--- src/rtl/rnf_txrsp_if.sv ---
// CHI RSP-channel bundle between the RN-F protocol layer, the TXRSP link stage
// and the HN-F RXRSP receiver.
interface rnf_txrsp_if #(
    parameter int unsigned FLIT_W = 53
);
    logic              link_en;
    logic              link_active;
    logic [FLIT_W-1:0] txrsp_in;
    logic              txrsp_in_valid;
    logic              txrsp_in_ready;
    logic [FLIT_W-1:0] TXRSPFLIT;
    logic              TXRSPFLITV;
    logic              TXRSPFLITPEND;
    logic              TXRSPLCRDV;
    logic [3:0]        lcrd_cnt;
    logic              lcrd_overflow;

    modport slave (
        input  link_en, txrsp_in, txrsp_in_valid, TXRSPLCRDV,
        output link_active, txrsp_in_ready, TXRSPFLIT, TXRSPFLITV,
               TXRSPFLITPEND, lcrd_cnt, lcrd_overflow
    );

    modport master (
        output link_en, txrsp_in, txrsp_in_valid, TXRSPLCRDV,
        input  link_active, txrsp_in_ready, TXRSPFLIT, TXRSPFLITV,
               TXRSPFLITPEND, lcrd_cnt, lcrd_overflow
    );
endinterface

--- src/rtl/rnf_txrsp.sv ---
// RN-F TXRSP link-layer stage: L-credit tracking, flit launch and the
// STOP/RUN/DEACT link sequence with LCrdReturn of unused credits.
module rnf_txrsp #(
    parameter int unsigned MAX_LCRD = 15,
    parameter logic [6:0]  SRC_ID   = 7'd0,
    parameter logic [6:0]  TGT_ID   = 7'd0
) (
    input  logic          clock,
    input  logic          reset,
    rnf_txrsp_if.slave    bus
);

    typedef struct packed {
        logic [3:0] qos;
        logic [6:0] tgt_id;
        logic [6:0] src_id;
        logic [7:0] txn_id;
        logic [5:0] opcode;
        logic [1:0] resp_err;
        logic [2:0] resp;
        logic [2:0] fwd_state;
        logic [7:0] dbid;
        logic [3:0] pcrd_type;
        logic       trace_tag;
    } rspflit_t;

    typedef enum logic [1:0] {
        STOP  = 2'd0,
        RUN   = 2'd1,
        DEACT = 2'd2
    } state_e;

    localparam logic [3:0] MAX_CNT      = 4'(MAX_LCRD);
    localparam logic [5:0] OP_LCRDRETURN = 6'h00;

    state_e     state_q, state_d;
    logic [3:0] cnt_q, cnt_d;
    logic       pend_q, pend_d;
    logic       ovf_q, ovf_d;
    logic       flitv_q, flitv_d;
    rspflit_t   flit_q, flit_d;

    rspflit_t   in_flit;
    rspflit_t   ret_flit;
    logic       issue_ok;
    logic       issue;
    logic       ready;
    logic [4:0] cnt_sum;

    assign in_flit = bus.txrsp_in;

    always_comb begin
        ret_flit        = '0;
        ret_flit.opcode = OP_LCRDRETURN;
        ret_flit.src_id = SRC_ID;
        ret_flit.tgt_id = TGT_ID;
    end

    // Both terms are registered, so a credit granted this cycle is usable next cycle.
    assign issue_ok = pend_q && (cnt_q != '0);

    always_comb begin
        state_d = state_q;
        ready   = 1'b0;
        issue   = 1'b0;
        flit_d  = flit_q;

        case (state_q)
            STOP: begin
                if (bus.link_en) begin
                    state_d = RUN;
                end
            end
            RUN: begin
                ready = issue_ok;
                if (bus.txrsp_in_valid && issue_ok) begin
                    issue  = 1'b1;
                    flit_d = in_flit;
                end
                if (!bus.link_en) begin
                    state_d = DEACT;
                end
            end
            DEACT: begin
                if (issue_ok) begin
                    issue  = 1'b1;
                    flit_d = ret_flit;
                end
                if ((cnt_q == '0) && !bus.TXRSPLCRDV && !issue) begin
                    state_d = STOP;
                end
            end
            default: begin
                state_d = STOP;
            end
        endcase

        pend_d  = (state_d != STOP);
        flitv_d = issue;

        cnt_sum = {1'b0, cnt_q} + {4'b0, bus.TXRSPLCRDV} - {4'b0, issue};
        if (cnt_sum > {1'b0, MAX_CNT}) begin
            cnt_d = MAX_CNT;
        end else begin
            cnt_d = cnt_sum[3:0];
        end

        ovf_d = ovf_q || (bus.TXRSPLCRDV && (cnt_q == MAX_CNT));
    end

    always_ff @(posedge clock or negedge reset) begin
        if (!reset) begin
            state_q <= STOP;
            cnt_q   <= '0;
            pend_q  <= 1'b0;
            ovf_q   <= 1'b0;
            flitv_q <= 1'b0;
            flit_q  <= '0;
        end else begin
            state_q <= state_d;
            cnt_q   <= cnt_d;
            pend_q  <= pend_d;
            ovf_q   <= ovf_d;
            flitv_q <= flitv_d;
            flit_q  <= flit_d;
        end
    end

    assign bus.link_active    = (state_q == RUN);
    assign bus.txrsp_in_ready = ready;
    assign bus.TXRSPFLIT      = flit_q;
    assign bus.TXRSPFLITV     = flitv_q;
    assign bus.TXRSPFLITPEND  = pend_q;
    assign bus.lcrd_cnt       = cnt_q;
    assign bus.lcrd_overflow  = ovf_q;

endmodule

--- src/flat_wrapper.sv ---
// flat-port wrapper written by rule: the top's interface ports become plain ports
module rnf_txrsp_flat 
#(
    parameter int unsigned MAX_LCRD = 15,
    parameter logic [6:0]  SRC_ID   = 7'd0,
    parameter logic [6:0]  TGT_ID   = 7'd0
)
  (clock, reset, bus_link_en, bus_txrsp_in, bus_txrsp_in_valid, bus_TXRSPLCRDV, bus_link_active, bus_txrsp_in_ready, bus_TXRSPFLIT, bus_TXRSPFLITV, bus_TXRSPFLITPEND, bus_lcrd_cnt, bus_lcrd_overflow);
  rnf_txrsp_if #(.FLIT_W(53)) bus_i ();
  input  logic clock;
  input  logic reset;
  input wire logic [$bits(bus_i.link_en)-1:0] bus_link_en;
  input wire logic [$bits(bus_i.txrsp_in)-1:0] bus_txrsp_in;
  input wire logic [$bits(bus_i.txrsp_in_valid)-1:0] bus_txrsp_in_valid;
  input wire logic [$bits(bus_i.TXRSPLCRDV)-1:0] bus_TXRSPLCRDV;
  output wire logic [$bits(bus_i.link_active)-1:0] bus_link_active;
  output wire logic [$bits(bus_i.txrsp_in_ready)-1:0] bus_txrsp_in_ready;
  output wire logic [$bits(bus_i.TXRSPFLIT)-1:0] bus_TXRSPFLIT;
  output wire logic [$bits(bus_i.TXRSPFLITV)-1:0] bus_TXRSPFLITV;
  output wire logic [$bits(bus_i.TXRSPFLITPEND)-1:0] bus_TXRSPFLITPEND;
  output wire logic [$bits(bus_i.lcrd_cnt)-1:0] bus_lcrd_cnt;
  output wire logic [$bits(bus_i.lcrd_overflow)-1:0] bus_lcrd_overflow;
  assign bus_i.link_en = bus_link_en;
  assign bus_i.txrsp_in = bus_txrsp_in;
  assign bus_i.txrsp_in_valid = bus_txrsp_in_valid;
  assign bus_i.TXRSPLCRDV = bus_TXRSPLCRDV;
  assign bus_link_active = bus_i.link_active;
  assign bus_txrsp_in_ready = bus_i.txrsp_in_ready;
  assign bus_TXRSPFLIT = bus_i.TXRSPFLIT;
  assign bus_TXRSPFLITV = bus_i.TXRSPFLITV;
  assign bus_TXRSPFLITPEND = bus_i.TXRSPFLITPEND;
  assign bus_lcrd_cnt = bus_i.lcrd_cnt;
  assign bus_lcrd_overflow = bus_i.lcrd_overflow;
  rnf_txrsp #(.MAX_LCRD(MAX_LCRD), .SRC_ID(SRC_ID), .TGT_ID(TGT_ID)) u_core (.clock(clock), .reset(reset), .bus(bus_i));
endmodule
--- config.mk ---
export PLATFORM = ihp-sg13g2
export DESIGN_NAME = rnf_txrsp_flat
export DESIGN_NICKNAME = d
export VERILOG_FILES = /design/src/rtl/rnf_txrsp_if.sv /design/src/rtl/rnf_txrsp.sv /design/src/flat_wrapper.sv
export SDC_FILE = /design/constraint.sdc
export NUM_CORES = 1
export LEC_CHECK = 0
export BUFFER_PORTS_ARGS = -buffer_cell sg13g2_buf_2
export CORE_ASPECT_RATIO = 1.75
export CORE_UTILIZATION = 32
export DETAILED_ROUTE_END_ITERATION = 12
export GPL_TIMING_DRIVEN = 0
export PLACE_DENSITY = 0.59
export SLEW_MARGIN = 25
export SYNTH_ARGS = -nofsm -noshare
export SYNTH_HDL_FRONTEND = slang
export SYNTH_SLANG_ARGS = --single-unit
export TNS_END_PERCENT = 100
--- constraint.sdc ---
create_clock -name clock -period 1.39 [get_ports clock]
set_clock_uncertainty 0.2 [all_clocks]
set_input_delay 0.2085 -clock clock [delete_from_list [all_inputs] [get_ports clock]]
set_output_delay 0.2085 -clock clock [all_outputs]
set_load 0.05 [all_outputs]
==> results_dict.tcl, run 1 <==
set metrics [dict create \
    status "finished with violations" \
    violations "max-fanout violations, negative setup slack" \
    synth_warnings 1 \
    die_h_um 203 \
    hold_path_class "reg2reg" \
    routabilityCongestion 0.547 \
    slew_violations 0 \
    core.rowCount 44 \
    cts.sinks 62 \
    multi_input_area_mm2 0.00145 \
    utilization 0.555 \
    clockRootBuffer "buf_8" \
    end_kind "register" \
    final_cells 546 \
    seqCellArea_mm2 0.00305 \
    final_nets 591 \
    p_switching_mw 3.48 \
    tightest_slew_ns 0.253 \
    cpMostUsedCell "a221oi_1" \
    grt_pass1_vias 2960 \
    dp_hpwl_um 10500 \
    cp.arrival_ns 1.35 \
    critical_path_class "reg2reg" \
    synth_cell_type_count 26 \
    swShare 0.326 \
    total_power_mw 10.7 \
    clk_latency_ns 0.29 \
    maxCapViolCount 0 \
    intPower_mw 7.19 \
    tapCellCount 0 \
    via_count 2889 \
    drcViolationCount 0 \
    p_leak_nw 537 \
    synth_nets 349 \
    start_kind "register" \
    grt_remaining_overflow 0 \
    routed_wl_um 14600 \
    clock_path_buffers 2 \
    vdd_drop_max_uv 6820 \
    io_buffers 119 \
    drive_gt1_frac 0.335 \
    initial_core_util 0.325 \
    regToRegSetupSlack_ns -0.02 \
    syn_area_mm2 0.00516 \
    rsz0062_at_grt "true" \
    required_ns 1.34 \
    setup_ws_ns -0.0154 \
    powerDensity_mw_per_mm2 1210 \
    ios 120 \
    wl_per_cell_um 26.8 \
    core_mm2 0.0159 \
    globalRouteTotalUtil 0.0759 \
    diodes 0 \
    path_cells "nand3b_1 -> a221oi_1 -> buf_8 -> buf_1 -> mux2_2 -> a221oi_1" \
    setup_violations 2 \
    timing.slew.headroom 0.899 \
    syn_avg_cell_area_um2 17.7 \
    grt_first_pass_wirelength_um 21500 \
    fillers 835 \
    fmax_mhz 712 \
    crit_buf_inv 2 \
    fp.dieW_um 131 \
    finalHoldViolations 0 \
    cts_max_level 4 \
    areaGrowthSynthToFinish_pct 70.7 \
    period_needed_ns 1.41 \
    synthCells 291 \
    cts_tree "done" \
    grt_max_degree 17 \
    clockPowerShare 0.235 \
    drtIter0Drc 173 \
    drv_fanout 1 \
    synth-seq-area-share 0.588 \
    slowest_delay_ns 0.21 \
    cts_buffers 17 \
    crit_fanout 8 \
    critical_path.top_delay_family "compound AO/OA/AOI/OAI gates" \
    slowest_stage "a221oi_1" \
    first_pass_iters 4 \
    synth-seq-cells 62 \
    power_frac_seq 0.353 \
    dpl.cell_count 442 \
    antenna_found_initial 0 \
    ant_nets 0 \
    path_clk_slew_ns 0.03 \
    via_per_inst 5.29 \
    min_period_over_period 1.01 \
    combinationalPowerShare 0.412 \
    dieArea_mm2 0.0266 \
]
[what timing repair did]
item,CTS,global route
resized for setup,47,20
setup endpoints to repair,57,52
pin swaps,4,18
hold buffers,55,0
setup buffers,18,5
endpoints found under the hold margin,57,0
[final timing paths]
path                                                      startpoint                                   end  depth (start not counted)
worst max-delay path                     u_core.state_q[1]$_DFF_PN0_      u_core.bus.lcrd_cnt[1]$_DFF_PN0_                          6
worst min-delay path            u_core.bus.TXRSPFLIT[31]$_DFFE_PN0P_  u_core.bus.TXRSPFLIT[31]$_DFFE_PN0P_                          2
worst max register to register           u_core.state_q[1]$_DFF_PN0_      u_core.bus.lcrd_cnt[1]$_DFF_PN0_                          6
worst min register to register  u_core.bus.TXRSPFLIT[31]$_DFFE_PN0P_  u_core.bus.TXRSPFLIT[31]$_DFFE_PN0P_                          2
max in group asynchronous                                      reset  u_core.bus.TXRSPFLIT[31]$_DFFE_PN0P_                          4
min in group asynchronous                                      reset  u_core.bus.TXRSPFLIT[38]$_DFFE_PN0P_                          3
[cells in the final DEF, fill, tap and decap left out, types with 2 or more instances in the layout]
cell / count
buf_8: 19
nand2b_1: 3
dlygate4sd3_1: 55
nor2_1: 3
dfrbpq_2: 6
a21oi_1: 4
buf_1: 48
buf_16: 25
dfrbpq_1: 56
nand2_1: 3
a221oi_1: 3
buf_2: 123
nor2_2: 3
o21ai_1: 56
a21o_1: 2
nand3_1: 54
inv_1: 63
a22oi_1: 2
nand3b_1: 3
nor4_2: 2
and2_1: 2
buf_4: 2
[synth_stat cells]
library cell	instances	area, um2
a21o_1	2	25.4
nor2b_1	1	9.07
and2_1	3	27.2
mux2_1	1	18.1
a22oi_1	2	21.7
nor4_1	2	21.8
a21oi_1	4	36.3
mux2_2	1	20.0
o21ai_1	56	508
nand3_1	54	490
and3_1	1	12.7
a221oi_1	3	43.5
buf_1	6	43.5
nor2_1	4	29.0
nand4_1	1	10.9
buf_8	12	283
nand2b_1	3	27.2
nor2_2	2	21.8
or4_2	1	16.3
buf_16	1	45.4
inv_1	61	332
nand2_1	3	21.8
nor3_1	1	9.07
dfrbpq_1	62	3040
nand3b_1	3	38.1
xnor2_1	1	14.5
[stage by stage]
| step | setup WS (ns) | area [um2] | TNS (ns) | hold slack, ns |
|---|---|---|---|---|
| finish | -0.0154 | 8810 | -0.0165 | 0.0930 |
| global route | -0.0910 | 8810 | -1.98 | 0.109 |
| CTS | 0.00224 | 8670 | 0 | 0.0895 |
| detailed placement | -0.556 | 6490 | -22.78 | 0.0805 |
| global placement | -0.0682 | 6260 | -2.16 | 0.0730 |
| floorplan | 0.0578 | 5180 | 0 | 0.0809 |
[worst reg2reg max path: stages (launching register included)]
cell and delay [ns]:
dfrbpq_2 0.18, nand3b_1 0.12, a221oi_1 0.21, buf_8 0.15, buf_1 0.08, mux2_2 0.17, a221oi_1 0.13
[kinds of logic (layout without fill, tap and decap cells)]
kind of cell / count (synthesis) / count (layout) / share of synthesized area
buffers and inverters: 80 / 335 / 0.136
xor gates and xnor gates: 1 / 1 / 0.00281
and+or+nand+nor: 79 / 79 / 0.142
AOI/OAI and AO/OA: 67 / 67 / 0.123
muxes: 2 / 2 / 0.00738
DFF: 62 / 62 / 0.588
[registers in the layout (all words and copies together) (netlist names)]
register	count
u_core.bus.TXRSPFLIT	53
u_core.bus.TXRSPFLITPEND	1
u_core.bus.TXRSPFLITV	1
u_core.state_q	2
u_core.bus.lcrd_cnt	4
u_core.bus.lcrd_overflow	1
[cell type report]
cell class	instances	area share
buffer	16	0.0342
clock buffer	30	0.0957
clock inverter	2	0.00124
inverter	61	0.0377
multi-input combinational	149	0.164
sequential	62	0.346
timing repair buffer	226	0.321
[power groups by stage]
stage          logic (mW)  registers [mW]  clock network [mW]
6_report             4.40            3.77                2.51
2_1_floorplan        1.34            4.95                   0
3_5_place_dp         3.71            3.77                   0
3_3_place_gp         3.47            3.81                   0
4_1_cts              4.27            3.76                2.55
5_1_grt              4.67            3.82                2.62
[per-layer routing]
layer,track usage,routed length [um],vias to the layer above
Metal2,0.216,8400,1292
Metal5,0,0,-
Metal1,-,-,1516
Metal3,0.0991,5540,81
Metal4,0.00388,698,0
Note: power is estimated with default switching activity, not from simulation.
==> run 2: changes to the inputs <==
Settings changed: CTS_BUF_LIST from default to sg13g2_buf_4.
Clock period 1.39 ns to 1.6 ns, I/O delays scaled along.
==> run 2 against run 1 <==
The flow finishes with violations (max-fanout violations). Combinational power shrank 23%. First-iteration DRC count shrank 5.2%. Design area shrank 12%. Setup slack gained 0.12 ns. Power shrank 31%. Worst hold slack lost 0.055 ns. Non-clock buffer count shrank 12. Global-route usage shrank 0.36 points. Utilization shrank 6.6 points.
==> results_dict.tcl, run 2 (synthesis gave the netlist of run 1 again) <==
set metrics [dict create \
    status "finished with violations" \
    violations "max-fanout violations" \
    worstHoldStart "bus_TXRSPLCRDV" \
    dieArea_mm2 0.0266 \
    antenna_found_initial 0 \
    end_kind "register" \
    drcViolationCount 0 \
    grt_max_degree 17 \
    finalInstanceArea_mm2 0.00777 \
    critical_path_class "reg2reg" \
    setup_ws_ns 0.101 \
    first_pass_iters 4 \
    grt_pass1_vias 2885 \
    startpoint "u_core.state_q[1]$_DFF_PN0_" \
    via_count 2792 \
    cts_max_level 4 \
    cts.sinks 62 \
    die_h_um 203 \
    largest_register_ffs 53 \
    cts_tree "done" \
    tightest_slew_ns 0.252 \
    fin_setup_tns_ns 0 \
    finalHoldViolations 0 \
    crit_fanout 8 \
    io_buffers 119 \
    final_cells 521 \
    final_nets 579 \
    maxCapViolCount 0 \
    drtIter0Drc 164 \
    dpl_cell_area_mm2 0.00649 \
    setup_violations 0 \
    final_cell_mix "buf_2, inv_1, dfrbpq_1" \
    initial_core_util 0.325 \
    hold_path_class "in2reg" \
    ios 120 \
    vdd_drop_max_uv 7180 \
    period_needed_ns 1.50 \
    core.rowCount 44 \
    timing.slew.headroom 0.900 \
    slew_violations 0 \
    wl_per_cell_um 26.2 \
    tapCellCount 0 \
    total_power_mw 7.40 \
    slowest_stage "dfrbpq_1" \
    utilization 0.489 \
    routabilityCongestion 0.540 \
    grt_remaining_overflow 0 \
    dpl.cell_count 443 \
    required_ns 1.55 \
    clockRootBuffer "buf_4" \
    dp_hpwl_um 10200 \
    core_mm2 0.0159 \
    path_cells "nand3b_1 -> a221oi_1 -> buf_8 -> buf_8 -> buf_1 -> nor2_2 -> a221oi_1" \
    rsz0062_at_grt "false" \
    mostFrequentLayoutCell "buf_2" \
    powerDensity_mw_per_mm2 952 \
    min_period_over_period 0.937 \
    ant_nets 0 \
    drive_gt1_frac 0.326 \
    p_leak_nw 567 \
    clk_latency_ns 0.29 \
    r2r-start "u_core.state_q[1]$_DFF_PN0_" \
    cts_buffers 17 \
    fmax_mhz 667 \
    place_ws_ns -0.348 \
    hold_ws_ns 0.0379 \
    via_per_inst 5.36 \
    slowest_delay_ns 0.22 \
    start_kind "register" \
    path_clk_slew_ns 0.04 \
    fp.dieW_um 131 \
    clock_path_buffers 2 \
    cp.arrival_ns 1.45 \
    routed_wl_um 13600 \
    diodes 0 \
    globalRouteTotalUtil 0.0723 \
    drv_fanout 1 \
    areaGrowthSynthToFinish_pct 50.5 \
    grt_first_pass_wirelength_um 20600 \
]
==> run 2: cell types whose count changed in the layout (fill, tap and decap cells not counted), moves of 3 or more <==
cell	change
dfrbpq_1	+5
dfrbpq_2	-5
buf_1	-19
buf_2	+3
buf_4	+20
buf_8	-4
buf_16	-24
==> run 2: worst max-delay path, delay by kind of cell (launching register included) <==
| family | cells | cell delay (ns) |
|---|---|---|
| AOI/OAI and AO/OA | 2 | 0.33 |
| buffers and inverters | 3 | 0.41 |
| DFF | 1 | 0.22 |
| and+or+nand+nor | 2 | 0.21 |
==> run 2: final timing paths <==
kind                                                        end  slack [ns]  cells after the start
max                            u_core.bus.lcrd_cnt[1]$_DFF_PN0_        0.10                      7
min                            u_core.bus.lcrd_cnt[0]$_DFF_PN0_        0.04                      3
max reg2reg                    u_core.bus.lcrd_cnt[1]$_DFF_PN0_        0.10                      7
min reg2reg                  u_core.bus.lcrd_overflow$_DFF_PN0_        0.09                      2
max in group asynchronous  u_core.bus.TXRSPFLIT[29]$_DFFE_PN0P_        0.41                      5
min in group asynchronous  u_core.bus.TXRSPFLIT[34]$_DFFE_PN0P_        0.24                      3
==> run 2: routing by layer <==
layer | vias up | global-route usage | wire length (um)
Metal1 | 1474 | - | -
Metal2 | 1279 | 0.204 | 7890
Metal3 | 39 | 0.0985 | 5480
Metal4 | 0 | 0 | 263
Metal5 | - | 0 | 0
==> run 2: final cells by class <==
class	count	area [um2]
Buffer	19	372
Clock buffer	17	247
Clock inverter	2	10.9
Fill cell	930	8120
Inverter	61	332
Multi-Input combinational cell	149	1430
Sequential cell	62	3040
Timing Repair Buffer	211	2340
==> run 2: timing repair <==
| item | in CTS | in global routing |
|---|---|---|
| resized for setup | 10 | 14 |
| setup endpoints to repair | 44 | 47 |
| cloned | 0 | 0 |
| hold endpoints to repair | 56 | 0 |
| setup buffers | 5 | 0 |
| pin swaps | 0 | 1 |
| hold buffers | 54 | 0 |
==> run 2: power by group <==
| group | switching (mW) | internal [mW] |
|---|---|---|
| Sequential | 0.213 | 3.04 |
| Combinational | 2.12 | 1.27 |
| Clock | 0.369 | 0.389 |
| Total | 2.70 | 4.70 |
==> run 3: changes to the inputs <==
Settings changed: RECOVER_POWER from default to 50.
==> run 3 against run 2 <==
The flow still finishes with violations (max-fanout violations). Flip-flop and latch count did not move. First-iteration DRC count fell by 4.3%. Highest routed layer unchanged. Critical endpoint unchanged. Power fell by 1.4%. Clock power barely moved. Register-to-register slack barely moved. Maximum frequency rose by 0.28%. Die area did not move. Combinational power fell by 3%. Worst hold slack got worse by 0.0032 ns. Sequential power barely moved. Setup slack improved by 0.0041 ns.
==> results_dict.tcl, run 3 (synthesis gave the netlist of run 1 again) <==
set metrics [dict create \
    powerDensity_mw_per_mm2 948 \
    status "finished with violations" \
    r2r_cells 7 \
    drive_gt1_frac 0.248 \
    period_needed_ns 1.49 \
    end_kind "register" \
    cts_tree "done" \
    grt_max_degree 17 \
    clk_latency_ns 0.29 \
    rsz0062_at_grt "false" \
    cts_max_level 4 \
    clockRootBuffer "buf_4" \
    final_cell_mix "buf_2, buf_1, inv_1" \
    tapCellCount 0 \
    path_clk_slew_ns 0.04 \
    vdd_drop_max_uv 7180 \
    initial_core_util 0.325 \
    required_ns 1.55 \
    die_h_um 203 \
    first_pass_iters 4 \
    io_buffers 119 \
    slew_violations 0 \
    drv_fanout 1 \
    wl_metal4_um 188 \
    finalHoldViolations 0 \
    routabilityCongestion 0.540 \
    mostFrequentLayoutCell "buf_2" \
    clock_path_buffers 2 \
    drcViolationCount 0 \
    dieArea_mm2 0.0266 \
    routed_wl_um 13600 \
    fmax_mhz 669 \
    diodes 0 \
    ant_nets 0 \
    ios 120 \
    core.rowCount 44 \
    setup_violations 0 \
    p_leak_nw 565 \
    cts_buffers 17 \
    whs_path_depth 3 \
    critical_path_class "reg2reg" \
    r2r-start "u_core.state_q[1]$_DFF_PN0_" \
    metal3_length_um 5460 \
    hold_path_class "in2reg" \
    grt_first_pass_wirelength_um 20600 \
    grt_remaining_overflow 0 \
    start_kind "register" \
    via_per_inst 5.40 \
    via_count 2812 \
    tightest_slew_ns 0.252 \
    violations "max-fanout violations" \
    hold_ws_ns 0.0346 \
    timing.slew.headroom 0.899 \
    grt_pass1_vias 2885 \
    fp.dieW_um 131 \
    largest_register_ffs 53 \
    core_mm2 0.0159 \
    antenna_found_initial 0 \
    globalRouteTotalUtil 0.0723 \
    hold_end "u_core.bus.lcrd_cnt[0]$_DFF_PN0_" \
    fin_setup_tns_ns 0 \
    worstHoldStart "bus_TXRSPLCRDV" \
    wl_metal2_um 7920 \
    dp_hpwl_um 10200 \
    crit_fanout 8 \
    fillers 953 \
    min_period_over_period 0.934 \
    wl_per_cell_um 26.0 \
    regToRegSetupSlack_ns 0.11 \
    areaGrowthSynthToFinish_pct 49.0 \
    maxCapViolCount 0 \
    r2r_end "u_core.bus.lcrd_cnt[1]$_DFF_PN0_" \
    cts.sinks 62 \
    drtIter0Drc 157 \
    final_nets 579 \
    total_power_mw 7.30 \
    cp.arrival_ns 1.45 \
]
run 3: cell types whose count changed in the layout (fill, tap and decap cells not counted):
| cell | previous run | this run |
|---|---|---|
| buf_1 | 29 | 70 |
| buf_2 | 126 | 85 |
run 3: final cells by class:
class | instances | area, um2 | area share
clock inverters | 2 | 10.9 | 0.00141
repair buffers | 211 | 2260 | 0.294
plain buffers | 19 | 372 | 0.0483
flip-flops and latches | 62 | 3040 | 0.395
clock buffers | 17 | 247 | 0.0321
inverters | 61 | 332 | 0.0432
multi-input cells | 149 | 1430 | 0.186
run 3: repair_timing:
item                                    CTS  global route
pin swaps                                 0             1
endpoints found under the setup margin   44            47
endpoints found under the hold margin    56             0
setup buffers                             5             0
hold buffers                             54             0
gates resized for setup                  10            14
run 3: layer usage:
metal,vias to the layer above,part of all wire,track usage
Metal3,46,0.40,0.0985
Metal4,0,0.014,0
Metal5,-,0,0
Metal2,1292,0.58,0.204
Metal1,1474,-,-
run 3: report_power, final:
group	switching, mW	total, mW	internal (mW)
Combinational	2.11	3.30	1.18
Sequential	0.206	3.24	3.04
Clock	0.370	0.759	0.389
run 3: how the worst max path moves through the flow:
stage                                     startpoint                                   end  slack (ns)  depth (start not counted)
global placement                               reset  u_core.bus.TXRSPFLIT[47]$_DFFE_PN0P_        0.11                          1
CTS                 u_core.bus.lcrd_cnt[1]$_DFF_PN0_  u_core.bus.TXRSPFLIT[31]$_DFFE_PN0P_       0.004                          9
floorplan           u_core.bus.lcrd_cnt[0]$_DFF_PN0_      u_core.bus.lcrd_cnt[2]$_DFF_PN0_        0.15                          6
detailed placement  u_core.bus.lcrd_cnt[1]$_DFF_PN0_  u_core.bus.TXRSPFLIT[38]$_DFFE_PN0P_       -0.35                          9
finish                   u_core.state_q[1]$_DFF_PN0_      u_core.bus.lcrd_cnt[1]$_DFF_PN0_        0.11                          7
global route        u_core.bus.lcrd_cnt[0]$_DFF_PN0_  u_core.bus.TXRSPFLIT[33]$_DFFE_PN0P_        0.01                          9
run 3: worst max-delay path: stages (launching register included):
cell	delay, ns
dfrbpq_1	0.22
nand3b_1	0.14
a221oi_1	0.21
buf_8	0.15
buf_8	0.08
buf_1	0.17
nor2_2	0.07
a221oi_1	0.13
run 3: per-stage QoR:
step	worst slack (ns)	instances	utilization	area (um2)
finish	0.105	521	0.484	7690
global route	0.00953	521	0.484	7690
CTS	0.00434	521	0.485	7710
detailed placement	-0.348	443	0.409	6490
global placement	0.115	410	0.394	6250
floorplan	0.152	291	-	5170
